==> src/rtl/svc_rv_bpred_pkg.sv <==
// Shared branch-predictor types: BTB training payload and update-controller states.
package svc_rv_bpred_pkg;

   localparam int BPRED_XLEN = 32;

   typedef struct packed {
      logic [BPRED_XLEN-1:0] pc;
      logic [BPRED_XLEN-1:0] target;
      logic                  taken;
      logic                  is_return;
   } btb_upd_t;

   typedef enum logic [1:0] {
      IDLE,
      DRAIN,
      FLUSH
   } ctrl_state_t;

endpackage

==> src/rtl/svc_rv_btb_upd_fifo.sv <==
// Small FIFO of BTB training updates with synchronous clear and a rewrite port
// for the newest entry.
module svc_rv_btb_upd_fifo
   import svc_rv_bpred_pkg::*;
#(
   parameter int DEPTH = 4
) (
   input  logic                     clk,
   input  logic                     rst,
   input  logic                     push,
   input  btb_upd_t                 push_data,
   input  logic                     pop,
   input  logic                     clear,
   input  logic                     tail_wr,
   input  btb_upd_t                 tail_data,
   output btb_upd_t                 head,
   output btb_upd_t                 tail,
   output logic                     full,
   output logic                     empty,
   output logic [$clog2(DEPTH):0]   count
);

   localparam int AW = $clog2(DEPTH);

   btb_upd_t      mem [DEPTH];
   logic [AW:0]   wr_ptr, rd_ptr;
   logic [AW-1:0] tail_idx;
   logic          do_push, do_pop;

   assign empty    = (wr_ptr == rd_ptr);
   assign full     = (wr_ptr[AW] != rd_ptr[AW]) && (wr_ptr[AW-1:0] == rd_ptr[AW-1:0]);
   assign count    = wr_ptr - rd_ptr;
   assign tail_idx = wr_ptr[AW-1:0] - 1'b1;
   assign head     = mem[rd_ptr[AW-1:0]];
   assign tail     = mem[tail_idx];
   assign do_pop   = pop && !empty;
   assign do_push  = push && (!full || do_pop);

   // NOTE: storage has no reset; pointers alone define validity, and the top masks the
   // payload while the queue is empty, so clearing the array would only cost area.
   always_ff @(posedge clk) begin
      if (do_push)
         mem[wr_ptr[AW-1:0]] <= push_data;
      else if (tail_wr && !empty)
         mem[tail_idx] <= tail_data;
   end

   // NOTE: sequential state is updated with non-blocking assignments only, so every
   // always_ff sees the pre-edge values regardless of evaluation order.
   always_ff @(posedge clk or posedge rst) begin
      if (rst) begin
         wr_ptr <= '0;
         rd_ptr <= '0;
      end else if (clear) begin
         wr_ptr <= '0;
         rd_ptr <= '0;
      end else begin
         if (do_push) wr_ptr <= wr_ptr + 1'b1;
         if (do_pop)  rd_ptr <= rd_ptr + 1'b1;
      end
   end

endmodule

==> src/rtl/svc_rv_btb_upd_ctrl.sv <==
// Single write source for the BTB: drains queued training updates and runs the
// invalidate-all flush sequence. Define SVC_RV_BTB_UPD_COALESCE_EN to merge same-PC updates.
module svc_rv_btb_upd_ctrl
   import svc_rv_bpred_pkg::*;
#(
   parameter int XLEN        = BPRED_XLEN,
   parameter int DEPTH       = 4,
   parameter int BTB_ENTRIES = 16
) (
   input  logic                           clk,
   input  logic                           rst,
   input  logic                           upd_valid,
   input  logic [XLEN-1:0]                upd_pc,
   input  logic [XLEN-1:0]                upd_target,
   input  logic                           upd_taken,
   input  logic                           upd_is_return,
   input  logic                           flush_req,
   output logic                           btb_wr_valid,
   input  logic                           btb_wr_ready,
   output logic                           btb_wr_inval,
   output logic [$clog2(BTB_ENTRIES)-1:0] btb_wr_idx,
   output logic [XLEN-1:0]                btb_wr_pc,
   output logic [XLEN-1:0]                btb_wr_target,
   output logic                           btb_wr_taken,
   output logic                           btb_wr_is_return,
   output logic                           flush_busy,
   output logic                           flush_done,
   output logic                           upd_dropped
);

   localparam int AW = $clog2(DEPTH);
   localparam int IW = $clog2(BTB_ENTRIES);

   ctrl_state_t   state, next_state;
   logic [IW-1:0] flush_idx;
   logic          flush_last;
   logic          flush_done_q, dropped_q;

   btb_upd_t      new_upd, q_head, q_tail;
   logic          q_full, q_empty;
   logic [AW:0]   q_count, next_count;
   logic          push, pop, clear, tail_wr, drop, coal_hit;

   assign new_upd = '{pc: upd_pc, target: upd_target, taken: upd_taken, is_return: upd_is_return};

   svc_rv_btb_upd_fifo #(.DEPTH(DEPTH)) u_fifo (
      .clk       (clk),
      .rst       (rst),
      .push      (push),
      .push_data (new_upd),
      .pop       (pop),
      .clear     (clear),
      .tail_wr   (tail_wr),
      .tail_data (new_upd),
      .head      (q_head),
      .tail      (q_tail),
      .full      (q_full),
      .empty     (q_empty),
      .count     (q_count)
   );

   assign pop        = (state != FLUSH) && !q_empty && btb_wr_ready;
   assign flush_last = (flush_idx == IW'(BTB_ENTRIES - 1));

`ifdef SVC_RV_BTB_UPD_COALESCE_EN
   // The head leaving this cycle cannot be rewritten; otherwise the merge would be lost.
   assign coal_hit = !q_empty && (upd_pc == q_tail.pc) && !(pop && q_count == (AW+1)'(1));
`else
   logic unused_tail;
   assign unused_tail = ^q_tail;
   assign coal_hit    = 1'b0;
`endif

   // NOTE: every output of this block gets a default first, so no path infers a latch.
   always_comb begin
      next_state = state;
      push       = 1'b0;
      clear      = 1'b0;
      tail_wr    = 1'b0;
      drop       = 1'b0;
      next_count = q_count;
      case (state)
         IDLE, DRAIN: begin
            if (flush_req) begin
               clear      = 1'b1;
               drop       = upd_valid;
               next_state = FLUSH;
            end else begin
               if (upd_valid) begin
                  if (coal_hit)
                     tail_wr = 1'b1;
                  else if (!q_full || pop)
                     push = 1'b1;
                  else
                     drop = 1'b1;
               end
               next_count = q_count + (AW+1)'(push) - (AW+1)'(pop);
               next_state = (next_count != '0) ? DRAIN : IDLE;
            end
         end
         FLUSH: begin
            drop = upd_valid;
            if (btb_wr_ready && flush_last)
               next_state = IDLE;
         end
         default: next_state = IDLE;
      endcase
   end

   always_comb begin
      btb_wr_valid     = 1'b0;
      btb_wr_inval     = 1'b0;
      btb_wr_idx       = '0;
      btb_wr_pc        = '0;
      btb_wr_target    = '0;
      btb_wr_taken     = 1'b0;
      btb_wr_is_return = 1'b0;
      if (state == FLUSH) begin
         btb_wr_valid = 1'b1;
         btb_wr_inval = 1'b1;
         btb_wr_idx   = flush_idx;
      end else if (!q_empty) begin
         btb_wr_valid     = 1'b1;
         btb_wr_pc        = q_head.pc;
         btb_wr_target    = q_head.target;
         btb_wr_taken     = q_head.taken;
         btb_wr_is_return = q_head.is_return;
      end
   end

   always_ff @(posedge clk or posedge rst) begin
      if (rst) begin
         state        <= IDLE;
         flush_idx    <= '0;
         flush_done_q <= 1'b0;
         dropped_q    <= 1'b0;
      end else begin
         state        <= next_state;
         dropped_q    <= drop;
         flush_done_q <= (state == FLUSH) && btb_wr_ready && flush_last;
         if (state == FLUSH && btb_wr_ready)
            flush_idx <= flush_last ? '0 : flush_idx + 1'b1;
      end
   end

   assign flush_busy  = (state == FLUSH);
   assign flush_done  = flush_done_q;
   assign upd_dropped = dropped_q;

endmodule

==> config.mk <==
export PLATFORM = asap7
export DESIGN_NAME = svc_rv_btb_upd_ctrl
export DESIGN_NICKNAME = d
export VERILOG_FILES = /design/src/rtl/svc_rv_bpred_pkg.sv /design/src/rtl/svc_rv_btb_upd_fifo.sv /design/src/rtl/svc_rv_btb_upd_ctrl.sv
export SDC_FILE = /design/constraint.sdc
export NUM_CORES = 1
export LEC_CHECK = 0
export ABC_AREA = 1
export BUFFER_PORTS_ARGS = -buffer_cell BUFx2_ASAP7_75t_R
export CORE_ASPECT_RATIO = 0.5
export CORE_UTILIZATION = 45
export CORNER = WC
export DETAILED_ROUTE_END_ITERATION = 6
export SETUP_SLACK_MARGIN = 40.0
export SKIP_LAST_GASP = 1
export SLEW_MARGIN = 20
export SYNTH_ARGS = -nofsm -noshare
export SYNTH_HDL_FRONTEND = slang
export SYNTH_SLANG_ARGS = --single-unit
==> constraint.sdc <==
# times in ps, capacitances in fF
create_clock -name clk -period 1240 [get_ports clk]
set_clock_uncertainty 5 [all_clocks]
set_input_delay 248 -clock clk [delete_from_list [all_inputs] [get_ports clk]]
set_output_delay 248 -clock clk [all_outputs]
set_load 0.5 [all_outputs]
==> results.py, run 1 <==
metrics = {
    "sta": {
        "period_needed_ps": 1069,
        "setup_viol": 0,
        "clock.fmax_mhz": 935.4,
        "post-route-period-util_pct": 86.21,
        "rsz0062_at_grt": "false",
        "setup-tns-final_ps": 0,
        "worst_hold_slack_ps": 85.52,
        "tightest_slew_ps": 249.8,
        "drv_slew": 0,
        "hold_viol_final": 0,
        "slew_headroom_pct": 21.95,
        "fin_ws_ps": 171.0,
    },
    "layout": {
        "num-fill-cells": 2751,
        "postLayoutCellArea_um2": 249.6,
        "num_antenna_cells": 0,
        "drive_gt1_share_pct": 22.65,
        "finalNetCount": 1970,
        "syn_to_final_growth_pct": 6.151,
    },
    "min_path": {
        "whs_endpoint": "u_fifo.mem[1][33]$_DFFE_PP_",
        "hp-start": "u_fifo.mem[1][33]$_DFFE_PP_",
        "hp-class": "register to register",
        "holdPathStages": 3,
    },
    "yosys": {
        "syn-mean-instance-area_um2": 0.1275,
        "synth_cell_types": 28,
        "yosys.area.top_type": "DFFHQNx1",
        "yosys.area_share.simple_pct": 27.50,
        "syn_inst": 1845,
        "synth_compound_area_share_pct": 27.18,
        "synthAdderAreaFrac_pct": 0.1736,
        "synth_comb_area_leader": "simple AND/OR/NAND/NOR gates",
        "synthFlopType": "DFFHQNx1",
        "ys_ff_latch": 278,
        "ys_warn_count": 1,
        "syn_area_um2": 235.1,
        "synthArstFlopShare_pct": 5.036,
        "synth_xor_xnor_area_share_pct": 0.6882,
        "synth_top_area_share_pct": 32.74,
        "synth_seq_area_share_pct": 35.00,
        "synth_area_leaders": "DFFHQNx1 33%, NAND3x1 14%, NAND2x1 13%, OAI21x1 9.9%, OA21x2 8.7%",
    },
    "global_routing": {
        "overflow": 0,
        "grt_pass1_wl_um": 7616,
        "track_usage_pct": 9.495,
        "grt_pass1_vias": 14429,
        "grt_max_degree": 72,
    },
    "clock_tree": {
        "cts.sinks": 278,
        "clk_path_buf_depth": 3,
        "cts_tree": "done",
        "cts_resized": 0,
        "cts_setup_buffers": 0,
        "h-tree-depth": 1,
        "hold_buffers": 0,
        "clk_pin_slew_ps": 27,
        "clkLatencyLatePin_ps": 122,
        "cts_buffers": 16,
        "clockRootBuffer": "BUFx8",
    },
    "die": {
        "rows": 59,
        "initial_core_util_pct": 45.71,
        "num_io_pins": 146,
        "coreArea_um2": 514.4,
        "die_area_um2": 623.5,
        "die_w_um": 34.33,
        "die_height_um": 18.16,
    },
    "worst_setup_path": {
        "r2r_slack_ps": 377,
        "critPathMaxStageDelay_ps": 154,
        "path_buf_inv": 4,
        "slowest_stage": "BUFx2",
        "regToRegEndpoint": "u_fifo.mem[0][49]$_DFFE_PP_",
        "cp-start-kind": "register",
        "crit_arrival_ps": 816,
        "reg2regPathDepth": 9,
        "cp_max_fo": 60,
        "required_ps": 987,
        "crit_type": "register to output pin",
        "r2r-start": "u_fifo.rd_ptr[0]$_DFFE_PP0P_",
        "crit_start": "u_fifo.rd_ptr[0]$_DFFE_PP0P_",
        "end_kind": "output pin",
        "path_cells": "BUFx5, BUFx5, BUFx2, OA21x2, OA21x2, BUFx2",
        "crit_family": "buffers and inverters",
    },
    "detailed_routing": {
        "vias_per_cell": 7.520,
        "drt_iter0_drc": 220,
        "vias": 15453,
        "ant_nets": 0,
        "drc": 0,
        "wl_per_cell_um": 2.412,
        "routed_wl_um": 4957,
        "first_pass_iters": 4,
    },
    "power": {
        "power_frac_comb_pct": 53.1,
        "leakage_uw": 2.616,
        "p_sw_share_pct": 39.84,
        "pwr_density_cell_nw_per_um2": 4936,
        "switching_power_uw": 490.8,
        "power.internal_uw": 738.6,
        "power_frac_seq_pct": 33.7,
        "pwr-share-clk_pct": 13.2,
        "ir_worst_vdd_v": 0.002298,
    },
    "placement": {
        "place_area_um2": 241.4,
        "routabilityCongestion": 0.5336,
        "place_ws_ps": 324.1,
        "io_buffers": 145,
        "dp_hpwl_um": 2867,
    },
    "status": {
        "status": "finished clean",
    },
    "job": {
        "drv_cap": 0,
    },
}
-- cells in the mapped netlist, drive strengths merged (2+ instances only) --
library cell	instances
AND2	7
AND3	2
AO21	134
AOI21	70
BUF	159
DFFASRHQN	14
DFFHQN	264
FA	2
INV	218
NAND2	343
NAND3	198
NOR2	16
OA21	200
OAI21	200
OR3	3
XNOR2	5
XOR2	5
-- layout by cell type, fill, tap and decap left out, types with 2 or more instances in the layout --
| cell type | n |
|---|---|
| XOR2x2 | 5 |
| BUFx6f | 5 |
| OR3x1 | 3 |
| BUFx24 | 3 |
| NAND2x1 | 341 |
| NAND2x2 | 2 |
| AND3x1 | 2 |
| DFFHQNx1 | 264 |
| NOR2x1 | 15 |
| BUFx4f | 4 |
| OA21x2 | 200 |
| TIEHIx1 | 14 |
| INVx4 | 4 |
| INVx1 | 214 |
| BUFx3 | 6 |
| DFFASRHQNx1 | 14 |
| BUFx16f | 17 |
| AND2x2 | 7 |
| OAI21x1 | 200 |
| AO21x1 | 134 |
| XNOR2x2 | 4 |
| BUFx5 | 14 |
| NAND3x1 | 198 |
| AOI21x1 | 70 |
| BUFx2 | 153 |
| FAx1 | 2 |
| BUFx8 | 3 |
| INVx5 | 2 |
-- sequential cells by signal, indices dropped and copies added (netlist names) --
register	cells
flush_done	1
flush_idx	4
state	2
u_fifo.mem	264
u_fifo.rd_ptr	3
u_fifo.wr_ptr	3
upd_dropped	1
-- layer usage --
layer | vias to the layer above | track usage (%) | wire, um
M1 | 6066 | - | -
M2 | 8630 | 23.22 | 2116
M3 | 617 | 19.59 | 2406
M4 | 140 | 1.355 | 268
M5 | 0 | 1.843 | 166
M6 | 0 | 0 | 0
M7 | - | 0 | 0
-- worst register-to-register path: cells and delay by family (launching register included) --
kind            cells  stage delay, ps
simple gates        4             283
compound gates      2             131
xor+xnor            1              70
flops               1             105
buf+inv             2             243
-- stage by stage --
| stage | util [%] | instances | total power (uW) |
|---|---|---|---|
| 2_1_floorplan | - | 1858 | 968.3 |
| 5_1_grt | 48.52 | 2055 | 1283 |
| 6_report | 48.52 | 2055 | 1232 |
| 3_5_place_dp | 46.93 | 2023 | 1077 |
| 4_1_cts | 48.25 | 2051 | 1234 |
| 3_3_place_gp | 46.88 | 2021 | 1073 |
-- cell families (layout without fill, tap and decap cells) --
group	Yosys count	count (layout)
AND/OR/NAND/NOR	571	571
flip-flops	278	278
AO/OA/AOI/OAI	606	606
other	1	14
adder cells (fa/ha/maj)	2	2
XOR/XNOR	10	10
buffers and inverters	377	426
-- power groups by stage --
stage               logic, uW  clock network (uW)  registers (uW)
floorplan                 550                   0             419
global placement          650                   0             423
detailed placement        653                   0             424
CTS                       655                 164             416
global route              693                 170             420
finish                    655                 162             415
-- cell type report --
| cell class | count | area, um^2 | area share (%) |
|---|---|---|---|
| tie | 14 | 0.6124 | 0.2453 |
| tap | 148 | 4.316 | 1.729 |
| timing repair buffer | 180 | 15.29 | 6.127 |
| inverter | 218 | 9.710 | 3.890 |
| clock buffer | 25 | 6.503 | 2.605 |
| multi-input combinational | 1189 | 130.6 | 52.32 |
| clock inverter | 3 | 0.2770 | 0.1110 |
| sequential | 278 | 82.29 | 32.97 |
-- worst max path at each step --
stage	to	slack, ps	cells past startpoint
2_1_floorplan	state[0]$_DFFE_PP0P_	498	10
3_3_place_gp	btb_wr_pc[26]	329	6
6_report	btb_wr_pc[25]	171	6
3_5_place_dp	btb_wr_pc[26]	324	6
5_1_grt	btb_wr_pc[26]	143	6
4_1_cts	btb_wr_pc[26]	191	6
No activity file was read; power rests on OpenSTA's default activity.
==> run 2: changes to the inputs <==
ABC_AREA = unset   (was 1)
ABC_CLOCK_PERIOD_IN_PS = 1240   (was unset)
PLACE_DENSITY = 0.65   (was unset)
==> run 2 against run 1 <==
- register-to-register slack worse by 2 ps
- non-clock buffer count is 3 lower
- die area shrank 19%
- synthesized area is 20% lower
- critical path type unchanged
- critical endpoint is now btb_wr_pc[12]
- largest cell class unchanged
- highest routed layer unchanged
==> results.py, run 2 <==
metrics = {
    "yosys": {
        "synth_cell_types": 32,
        "syn-mean-instance-area_um2": 0.1274,
        "syn_inst": 1471,
        "ys_warn_count": 1,
        "synthArstFlopShare_pct": 5.036,
        "synth_common_cells": "264 x DFFHQNx1, 203 x NAND2x1, 202 x NOR2x1",
        "synth_area_leaders": "DFFHQNx1 41%, NAND2x1 9.5%, NOR2x1 9.4%, OA211x2 8.3%, AO21x1 8.0%",
        "syn_area_um2": 187.4,
        "ys_ff_latch": 278,
        "synth_top_area_share_pct": 41.08,
        "synth_seq_area_share_pct": 43.91,
        "yosys.area.top_type": "DFFHQNx1",
        "synthFlopType": "DFFHQNx1",
        "synth_most_common_cell": "DFFHQNx1",
    },
    "worst_setup_path": {
        "critPathMaxStageDelay_ps": 127,
        "path_cells": "INVx2, NAND2x1, INVx1, AOI21x1, BUFx4f, BUFx4f, BUFx2, OA21x2, BUFx2",
        "cp_max_fo": 28,
        "end_kind": "output pin",
        "slowest_stage": "DFFASRHQNx1",
        "cp-start-kind": "register",
        "required_ps": 987,
        "crit_arrival_ps": 745,
        "crit_type": "register to output pin",
    },
    "sta": {
        "setup_viol": 0,
        "period_needed_ps": 998.4,
        "fin_ws_ps": 241.6,
        "hold_viol_final": 0,
        "tightest_slew_ps": 239.3,
        "clock.fmax_mhz": 1002,
        "post-route-period-util_pct": 80.52,
        "setup-tns-final_ps": 0,
        "rsz0062_at_grt": "false",
        "drv_slew": 0,
        "slew_headroom_pct": 25.21,
    },
    "power": {
        "pwr_density_cell_nw_per_um2": 5709,
        "power_frac_comb_pct": 45.2,
        "ir_worst_vdd_v": 0.001512,
        "power_frac_seq_pct": 41.6,
        "leakage_uw": 2.401,
        "p_sw_share_pct": 31.34,
        "power.internal_uw": 803.7,
        "pwr-share-clk_pct": 13.2,
        "switching_power_uw": 367.9,
    },
    "layout": {
        "multi_input_area_um2": 88.84,
        "mostFrequentLayoutCell": "DFFHQNx1",
        "syn_to_final_growth_pct": 9.717,
        "seqCellArea_um2": 82.29,
        "drive_gt1_share_pct": 33.44,
        "final_util_pct": 49.92,
        "postLayoutCellArea_um2": 205.6,
        "largest_register_ffs": 264,
        "regMostFlops": "u_fifo.mem",
        "reg_top3": "u_fifo.mem x264, flush_idx x4",
        "num-fill-cells": 2081,
        "finalNetCount": 1636,
        "layout_common_cells": "264 x DFFHQNx1, 203 x NAND2x1, 202 x NOR2x1, 170 x AO21x1, 153 x BUFx2",
        "num_antenna_cells": 0,
    },
    "global_routing": {
        "track_usage_pct": 8.249,
        "grt_max_degree": 93,
        "grt_pass1_vias": 11629,
        "grt_pass1_wl_um": 5566,
        "overflow": 0,
    },
    "clock_tree": {
        "clk_path_buf_depth": 3,
        "clkLatencyLatePin_ps": 121,
        "hold_buffers": 0,
        "clockRootBuffer": "BUFx8",
        "cts.sinks": 278,
        "cts_setup_buffers": 0,
        "clk_pin_slew_ps": 25,
        "cts_tree": "done",
        "cts_resized": 0,
        "cts_buffers": 16,
        "h-tree-depth": 1,
    },
    "detailed_routing": {
        "ant_nets": 0,
        "m2_length_um": 1402,
        "first_pass_iters": 3,
        "drc": 0,
        "m4RoutedLength_um": 226,
        "m3_wirelength_um": 1704,
        "vias_per_cell": 7.153,
        "drt_iter0_drc": 223,
        "routed_wl_um": 3502,
        "wl_per_cell_um": 2.053,
        "vias": 12203,
    },
    "die": {
        "coreArea_um2": 411.9,
        "die_height_um": 16.43,
        "rows": 53,
        "num_io_pins": 146,
        "die_area_um2": 507.0,
        "initial_core_util_pct": 45.50,
        "die_w_um": 30.86,
    },
    "placement": {
        "routabilityCongestion": 0.5528,
        "place_area_um2": 195.1,
        "place_ws_ps": 366.8,
        "io_buffers": 145,
        "dp_hpwl_um": 2248,
    },
    "job": {
        "drv_cap": 0,
    },
    "min_path": {
        "hp-class": "register to register",
    },
    "status": {
        "status": "finished clean",
    },
}
## run 2: cell types whose count changed after synthesis, sizes merged, moves of 132 or more
cell   before  now
NAND3     198    1
NOR2       16  202
OA211       1  133
OAI21     200    2
NAND2     343  203
## run 2: area by class of cell
cell class              count  area share, %
repair buffers            177          8.076
well taps                 133          1.886
tie cells                  14         0.2978
inverters                 151          3.233
flip-flops and latches    278          40.02
clock inverters             3         0.3049
clock buffers              25          2.978
multi-input cells         925          43.20
## run 2: kinds of logic after synthesis
group                      count (synthesis)  share of synthesized area [%]
AOI/OAI and AO/OA                        477                          25.74
buffers and inverters                    267                          8.674
DFF                                      278                          43.91
other                                      1                        0.02334
xor gates and xnor gates                  11                         0.9413
adders and majority gates                  2                         0.2178
and+or+nand+nor                          435                          20.49
## run 2: metal layers
layer  share of wire (%)  GRT usage (%)  up-vias
M1                     -              -     4968
M2                    40          18.47     6554
M3                    49          17.44      530
M4                   6.5          1.927      151
M5                   4.8          2.218        0
M6                     0              0        0
M7                     0              0        -
## run 2: worst max-delay path: cells and delay by family, from the launching register on
family	cells	cell delay, ps
buf+inv	6	295
compound gates	2	128
simple gates	1	56
flops	1	127
## run 2: worst paths after layout
check,end,slack [ps],startpoint,cells after the start
worst max register to register,u_fifo.mem[0][50]$_DFFE_PP_,376,u_fifo.rd_ptr[1]$_DFFE_PP0P_,11
worst min-delay path,u_fifo.mem[2][6]$_DFFE_PP_,92,u_fifo.mem[2][6]$_DFFE_PP_,2
min in group asynchronous,flush_done$_DFF_PP0_,168,rst,2
worst max-delay path,btb_wr_pc[12],242,state[1]$_DFFE_PP0P_,9
max in group asynchronous,u_fifo.wr_ptr[2]$_DFFE_PP0P_,1017,rst,2
worst min register to register,u_fifo.mem[2][6]$_DFFE_PP_,92,u_fifo.mem[2][6]$_DFFE_PP_,2
## run 2: power by group through the flow
stage	sequential, uW	clock, uW	combinational, uW
floorplan	486	0	441
detailed placement	496	0	520
CTS	489	157	522
finish	489	155	530
global placement	494	0	511
global route	496	163	562
## run 2: through the flow
step	hold slack (ps)	cells	total power (uW)
floorplan	89.21	1484	927.2
CTS	93.15	1694	1169
global route	95.30	1706	1221
finish	92.38	1706	1174
global placement	92.61	1662	1005
detailed placement	92.29	1666	1016
==> run 3: changes to the inputs <==
ABC_AREA = 1   (was unset)
ABC_CLOCK_PERIOD_IN_PS = 938   (was 1240)
PLACE_DENSITY = unset   (was 0.65)
clock period = 938 ps   (was 1240 ps; I/O delays follow)
==> run 3 against run 2 <==
- cell area up 23%
- clock-buffer cell count increased by 1
- die area up 23%
- combinational power rose by 66%
- clock power grew 37%
- core utilization shrank 0.90 points
- critical path type unchanged
==> results.py, run 3 (synthesized netlist as in run 1, its figures left out) <==
metrics = {
    "clock_tree": {
        "clkLatencyLatePin_ps": 123,
        "clk_path_buf_depth": 3,
        "clockRootBuffer": "BUFx8",
        "h-tree-depth": 1,
        "hold_buffers": 0,
        "cts.sinks": 278,
        "cts_buffers": 17,
        "cts_tree": "done",
        "cts_resized": 0,
        "cts_setup_buffers": 0,
        "clk_pin_slew_ps": 24,
    },
    "worst_setup_path": {
        "cp_max_fo": 71,
        "crit_arrival_ps": 662,
        "end_kind": "output pin",
        "required_ps": 745,
        "crit_type": "register to output pin",
        "cp-start-kind": "register",
    },
    "global_routing": {
        "grt_max_degree": 78,
        "grt_pass1_vias": 14338,
        "overflow": 0,
        "grt_pass1_wl_um": 7578,
        "track_usage_pct": 9.446,
    },
    "sta": {
        "slew_headroom_pct": 24.71,
        "fin_ws_ps": 83.45,
        "period_needed_ps": 854.5,
        "setup-tns-final_ps": 0,
        "clock.fmax_mhz": 1170,
        "setup_viol": 0,
        "rsz0062_at_grt": "false",
        "hold_viol_final": 0,
        "drv_slew": 0,
        "worst_hold_slack_ps": 85.40,
        "tightest_slew_ps": 240.9,
        "post-route-period-util_pct": 91.10,
    },
    "job": {
        "drv_cap": 0,
    },
    "die": {
        "die_height_um": 18.16,
        "num_io_pins": 146,
        "die_area_um2": 623.5,
        "initial_core_util_pct": 45.71,
        "rows": 59,
        "die_w_um": 34.33,
        "coreArea_um2": 514.4,
    },
    "placement": {
        "io_buffers": 145,
        "dp_hpwl_um": 2965,
        "place_ws_ps": 213.9,
        "routabilityCongestion": 0.5390,
        "place_area_um2": 242.4,
    },
    "layout": {
        "regMostFlops": "u_fifo.mem",
        "syn_to_final_growth_pct": 7.255,
        "largest_register_ffs": 264,
        "layout_common_cells": "341 x NAND2x1, 264 x DFFHQNx1, 215 x INVx1, 200 x OAI21x1, 200 x OA21x2",
        "finalNetCount": 1985,
        "postLayoutCellArea_um2": 252.2,
        "seqCellArea_um2": 82.29,
        "multi_input_area_um2": 130.6,
        "drive_gt1_share_pct": 23.20,
        "mostFrequentLayoutCell": "NAND2x1",
        "num-fill-cells": 2752,
        "num_antenna_cells": 0,
        "final_util_pct": 49.03,
        "reg_top3": "u_fifo.mem x264, flush_idx x4",
    },
    "detailed_routing": {
        "ant_nets": 0,
        "first_pass_iters": 4,
        "vias": 15629,
        "routed_wl_um": 4970,
        "vias_per_cell": 7.550,
        "drc": 0,
        "drt_iter0_drc": 263,
        "wl_per_cell_um": 2.401,
    },
    "min_path": {
        "hp-class": "register to register",
    },
    "power": {
        "power_frac_seq_pct": 33.4,
        "leakage_uw": 2.667,
        "p_sw_share_pct": 39.66,
        "power_frac_comb_pct": 53.6,
        "power.internal_uw": 986.7,
        "pwr_density_cell_nw_per_um2": 6501,
        "ir_worst_vdd_v": 0.002438,
        "pwr-share-clk_pct": 13.0,
        "switching_power_uw": 650.2,
    },
    "status": {
        "status": "finished clean",
    },
}
[run 3: cell types whose count changed in the layout (fill, tap and decap cells not counted), sizes merged, moves of 67 or more]
cell and change:
AO21 -67, AOI21 +67, INV +67, NAND2 +140
NAND3 +197, NOR2 -186, OA211 -132, OAI21 +198
[run 3: layout make-up]
class	instances	share of cell area, %
multi-input cells	1189	51.79
flip-flops and latches	278	32.63
repair buffers	194	7.030
inverters	218	3.850
clock buffers	26	2.567
well taps	148	1.711
tie cells	14	0.2428
clock inverters	3	0.1850
[run 3: power groups by stage]
stage                     Combinational, uW  Clock [uW]  Sequential, uW
after global placement                  862           0             558
after global routing                    928         224             554
final                                   878         213             548
after floorplan                         726           0             553
after CTS                               871         215             549
after detailed placement                867           0             559
[run 3: metal layers]
metal | part of all wire (%) | up-vias | wire (um) | GRT usage, %
M7 | 0 | - | 0 | 0
M2 | 42 | 8777 | 2112 | 22.84
M3 | 49 | 608 | 2420 | 19.48
M5 | 3.7 | 0 | 184 | 2.093
M6 | 0 | 0 | 0 | 0
M4 | 5.1 | 149 | 253 | 1.349
M1 | - | 6095 | - | -
[run 3: worst paths after layout]
path / start / end / slack, ps / cells past startpoint
max in group asynchronous: rst / state[1]$_DFFE_PP0P_ / 779 / 2
min in group asynchronous: rst / flush_done$_DFF_PP0_ / 106 / 2
min: u_fifo.mem[1][11]$_DFFE_PP_ / u_fifo.mem[1][11]$_DFFE_PP_ / 85 / 3
max reg2reg: u_fifo.wr_ptr[0]$_DFFE_PP0P_ / state[0]$_DFFE_PP0P_ / 216 / 10
min reg2reg: u_fifo.mem[1][11]$_DFFE_PP_ / u_fifo.mem[1][11]$_DFFE_PP_ / 85 / 3
max: u_fifo.rd_ptr[0]$_DFFE_PP0P_ / btb_wr_pc[17] / 83 / 5
[run 3: critical path: stages, from the launching register on]
cell         delay (ps)
DFFASRHQNx1         110
BUFx5               127
BUFx6f              131
OA21x2               70
OA21x2               32
BUFx2                26
[run 3: through the flow]
stage | instances | power, uW
after floorplan | 1858 | 1279
after global placement | 2029 | 1420
after detailed placement | 2031 | 1427
after CTS | 2060 | 1635
after global routing | 2070 | 1706
final | 2070 | 1640
